[src/rtl/regfile_sb.sv]
// Integer register file with a per-register pending-write scoreboard for the ID stage.
// Define REGFILE_BYPASS_EN for write-through reads (WB data and busy release in the retire cycle).
module regfile_sb #(
    parameter int DATA_W = 32,
    parameter int ADDR_W = 5,
    parameter int CNT_W  = 2
) (
    input  logic              i_clk,
    input  logic              i_rst,
    input  logic [ADDR_W-1:0] i_rs1_addr,
    input  logic [ADDR_W-1:0] i_rs2_addr,
    output logic [DATA_W-1:0] o_rs1_data,
    output logic [DATA_W-1:0] o_rs2_data,
    output logic              o_rs1_busy,
    output logic              o_rs2_busy,
    input  logic              i_issue_valid,
    input  logic [ADDR_W-1:0] i_issue_rd,
    output logic              o_issue_full,
    input  logic              i_wb_valid,
    input  logic              i_wb_wren,
    input  logic [ADDR_W-1:0] i_wb_rd,
    input  logic [DATA_W-1:0] i_wb_data
);

    localparam int DEPTH = 1 << ADDR_W;
    localparam logic [CNT_W-1:0] CNT_MAX = '1;
    localparam logic [CNT_W-1:0] CNT_ONE = CNT_W'(1);

    logic [DATA_W-1:0] mem [DEPTH];
    logic [CNT_W-1:0]  cnt [DEPTH];

    logic wr_en;
    logic issue_fire;
    logic retire_fire;

    assign wr_en        = i_wb_valid & i_wb_wren & (i_wb_rd != '0);
    assign retire_fire  = i_wb_valid & (i_wb_rd != '0);
    assign o_issue_full = (i_issue_rd != '0) && (cnt[i_issue_rd] == CNT_MAX);
    assign issue_fire   = i_issue_valid & (i_issue_rd != '0) & ~o_issue_full;

    // NOTE: the whole array is cleared on reset, so storage maps to flops rather than a RAM macro;
    // a zeroed register file is part of the reset contract here.
    always_ff @(posedge i_clk or posedge i_rst) begin
        if (i_rst) begin
            for (int i = 0; i < DEPTH; i++) begin
                mem[i] <= '0;
            end
        end else if (wr_en) begin
            // NOTE: sequential state uses non-blocking assignments so every flop samples pre-edge values.
            mem[i_wb_rd] <= i_wb_data;
        end
    end

    // Entry 0 is only ever written by reset, so it stays at zero.
    always_ff @(posedge i_clk or posedge i_rst) begin
        if (i_rst) begin
            for (int i = 0; i < DEPTH; i++) begin
                cnt[i] <= '0;
            end
        end else begin
            for (int i = 1; i < DEPTH; i++) begin
                logic inc;
                logic dec;
                inc = issue_fire  && (i_issue_rd == ADDR_W'(i));
                dec = retire_fire && (i_wb_rd    == ADDR_W'(i));
                if (inc && !dec) begin
                    cnt[i] <= cnt[i] + CNT_ONE;
                end else if (dec && !inc && (cnt[i] != '0)) begin
                    cnt[i] <= cnt[i] - CNT_ONE;
                end
            end
        end
    end

    logic [DATA_W-1:0] rs1_mem;
    logic [DATA_W-1:0] rs2_mem;
    logic              rs1_pend;
    logic              rs2_pend;

    assign rs1_mem  = (i_rs1_addr == '0) ? '0 : mem[i_rs1_addr];
    assign rs2_mem  = (i_rs2_addr == '0) ? '0 : mem[i_rs2_addr];
    assign rs1_pend = (cnt[i_rs1_addr] != '0);
    assign rs2_pend = (cnt[i_rs2_addr] != '0);

`ifdef REGFILE_BYPASS_EN
    logic rs1_hit;
    logic rs2_hit;

    assign rs1_hit = wr_en && (i_wb_rd == i_rs1_addr);
    assign rs2_hit = wr_en && (i_wb_rd == i_rs2_addr);

    // NOTE: every output gets a default first so no path through the block can infer a latch.
    always_comb begin
        o_rs1_data = rs1_mem;
        o_rs2_data = rs2_mem;
        o_rs1_busy = rs1_pend;
        o_rs2_busy = rs2_pend;
        // The retiring write is the last pending one when the counter is exactly 1.
        if (rs1_hit) begin
            o_rs1_data = i_wb_data;
            o_rs1_busy = (cnt[i_rs1_addr] > CNT_ONE);
        end
        if (rs2_hit) begin
            o_rs2_data = i_wb_data;
            o_rs2_busy = (cnt[i_rs2_addr] > CNT_ONE);
        end
    end
`else
    always_comb begin
        o_rs1_data = rs1_mem;
        o_rs2_data = rs2_mem;
        o_rs1_busy = rs1_pend;
        o_rs2_busy = rs2_pend;
    end
`endif

    // Retiring a register with no pending write means the pipeline lost track of an instruction.
    assert property (@(posedge i_clk) disable iff (i_rst)
        retire_fire |-> (cnt[i_wb_rd] != '0))
    else $error("regfile_sb: retire to x%0d with no pending write", i_wb_rd);

endmodule

[config.mk]
export PLATFORM = asap7
export DESIGN_NAME = regfile_sb
export DESIGN_NICKNAME = d
export VERILOG_FILES = /design/src/rtl/regfile_sb.sv
export SDC_FILE = /design/constraint.sdc
export NUM_CORES = 2
export LEC_CHECK = 0
export ABC_AREA = 1
export CAP_MARGIN = 30
export CORE_ASPECT_RATIO = 0.8
export CORE_MARGIN = 1
export CORE_UTILIZATION = 45
export CORNER = BC
export DETAILED_ROUTE_END_ITERATION = 8
export DONT_BUFFER_PORTS = 1
export HOLD_SLACK_MARGIN = 12.0
export PLACE_DENSITY = 0.62
export SYNTH_ARGS = -nofsm -noshare
export SYNTH_HDL_FRONTEND = slang
export SYNTH_SLANG_ARGS = --single-unit
export TNS_END_PERCENT = 50
[constraint.sdc]
# times in ps, capacitances in fF
create_clock -name i_clk -period 2640 [get_ports i_clk]
set_input_delay 528 -clock i_clk [delete_from_list [all_inputs] [get_ports i_clk]]
set_output_delay 528 -clock i_clk [all_outputs]
set_load 0.5 [all_outputs]
==> reports/qor.yml <==
floorplanning:
  num_io_pins: 124
  die_w_um: 54.6
  die_area_um2: 2410
  rows: 155
  core_area_um2: 2200
  start_util_pct: 45.3
  die_y_um: 44.1
cts:
  post_cts_resized: 0
  htree_levels: 2
  clk_latency_ps: 82
  clock-sinks: 1054
  hold_buffers: 0
  clockBufferDepth: 3
  root_buffer: "BUFx16f"
  cts_made_buffers: 57
  cts_tree: "built"
  postCtsSetupRepairBufs: 0
  clk_transition_reported_paths_ps: 14
detailed_routing:
  drt-vias-per-instance: 9.22
  drt-m2-wl_um: 10800
  wl_m3_um: 15200
  totalWireLength_um: 32300
  drtAntennaViolNets: 0
  dr_wl_m4_um: 5390
  num_vias: 78800
  first_pass_iters: 5
  drc: 0
  wl_per_cell_um: 3.78
  first_iter_violations: 2562
layout:
  fin_util_pct: 47.7
  fillers: 11200
  fin_cells: 8544
  fin_nets: 8094
  syn2layout_area_growth_pct: 5.33
  drive_gt1_share_pct: 13.8
  n_antenna_cell: 0
placed_design:
  routabilityCongestion: 0.584
  port_buffers: 0
  hpwl_um: 17500
  dpl.cell_count: 8431
  post-place-ws_ps: 1099
worst_setup_path:
  reg2reg_slack_ps: 2251
  arrival_ps: 1235
  end_kind: "primary output"
  worstSetupPathType: "in2out"
  cp.required_ps: 2112
  critPathMaxFanout: 118
  crit_path_start_kind: "primary input"
yosys:
  synth_warnings: 3
  yosys.area.top_type: "DFFASRHQNx1"
  synth-seq-cells: 1054
  synth_cells: 7546
  yosysTopAreaCellShare_pct: 40.1
  syn-cell-area_um2: 996
  syn_area_per_cell_um2: 0.132
  synth_area_leaders: "DFFASRHQNx1 (40%), AO21x1 (15%), NOR2x1 (8.5%)"
  synth_async_sr_flop_share_pct: 100
  synth_flop_cell: "DFFASRHQNx1"
  ys_seq_area_share_pct: 40.1
  yosys-top-cells-count: "AO21x1 (1738), DFFASRHQNx1 (1054), NOR2x1 (970)"
  ys_types: 39
  yosysMostFrequentCell: "AO21x1"
grt:
  grt_usage_pct: 15.5
  grt_max_degree: 270
  grt-ovfl-total: 0
  grt_pass1_wl_um: 45000
  grt_pass1_vias: 65500
pwr:
  peakVddDrop_uv: 800
  total_power_mw: 1.82
  p_leak_nw: 488
  power.density_nw_per_um2: 1730
sta:
  tightest_slew_ps: 513
  hold_viol_final: 0
  max_freq_mhz: 567
  fin_tns_setup_ps: 0
  rsz0062_at_grt: "false"
  finalSetupViolCount: 0
  clock_skew_ps: 7.91
  maxSlewHeadroom_pct: -60.2
  slew_violations: 377
  layout_min_cycle_time_ps: 1763
  fin_ws_ps: 877
  fin_crit_sh_pct: 66.8
status:
  status: "complete, but fails checks"
  violations: "slew limit"
worst_hold_path:
  hold_class: "reg2reg"
run:
  drv_cap: 0
-- cell families (layout without fill, tap and decap cells) --
| logic type | after synthesis | count (layout) | share of synthesized area, % |
|---|---|---|---|
| AO/OA/AOI/OAI | 3360 | 3360 | 35.3 |
| AND/OR/NAND/NOR | 1720 | 1720 | 15.9 |
| buffers and inverters | 1411 | 889 | 8.62 |
| flip-flops | 1054 | 1054 | 40.1 |
| other | 1 | 1054 | 0.00439 |
-- metrics by stage --
| step | cell area [um^2] | hold WS, ps |
|---|---|---|
| floorplan | 1040 | 39.7 |
| global placement | 1010 | 41.8 |
| detailed placement | 1010 | 42.0 |
| CTS | 1040 | 42.3 |
| global route | 1050 | 44.0 |
| finish | 1050 | 42.5 |
-- layout make-up --
cell class / instances / area [um^2] / area share [%]
repair buffers: 110 / 16.7 / 1.59
flip-flops and latches: 1054 / 400 / 38.1
tie cells: 1054 / 46.1 / 4.40
clock buffers: 82 / 28.7 / 2.74
inverters: 680 / 30.4 / 2.89
clock inverters: 17 / 1.95 / 0.186
multi-input cells: 5080 / 512 / 48.8
well taps: 467 / 13.6 / 1.30
-- registers in the layout, summed over array words and instances (netlist names) --
name  flops
mem     992
cnt      62
-- report_power, final --
part / internal, mW / switching [mW] / total (mW)
registers: 0.666 / 0.109 / 0.775
logic: 0.240 / 0.244 / 0.484
clock network: 0.329 / 0.229 / 0.558
-- layer usage --
metal  GRT usage [%]  share of wire (%)  up-vias
M7                 0                  0        -
M2              37.2                 33    44900
M1                 -                  -    25700
M3              30.9                 47     7536
M6             0.130               0.13        2
M4              5.60                 17      619
M5              2.64                2.8       18
-- worst max-delay path, cell delays in order --
cell and delay [ps]:
BUFx24 21, INVx6 94, NOR2x2 78, INVx3 46, BUFx16f 29, BUFx3 63
NOR2x1 18, OR4x1 28, OA211x2 28, AOI21x1 13, OAI21x1 15
-- placed cells by master, fill, tap and decap left out, drive strengths merged, types with 18 or more instances in the layout --
| cell type | instances |
|---|---|
| AND2 | 70 |
| OAI21 | 220 |
| AOI21 | 238 |
| NAND2 | 504 |
| TIEHI | 1054 |
| NOR2 | 977 |
| BUF | 192 |
| INV | 695 |
| OAI22 | 27 |
| AOI211 | 18 |
| OA211 | 163 |
| AO221 | 250 |
| NOR3 | 31 |
| OA21 | 583 |
| NAND3 | 51 |
| AND3 | 70 |
| AOI221 | 100 |
| AO21 | 1738 |
| DFFASRHQN | 1054 |
-- final timing paths --
path | startpoint | endpoint | cells after the start
min reg2reg | cnt[3] | cnt[3] | 1
min | cnt[3] | cnt[3] | 1
max reg2reg | cnt[20] | cnt[54] | 14
max | i_rs2_addr[0] | o_rs2_data[15] | 11
max in group asynchronous | i_rst | mem[163] | 5
min in group asynchronous | i_rst | mem[155] | 1
Power figures use the tool's default switching activity.
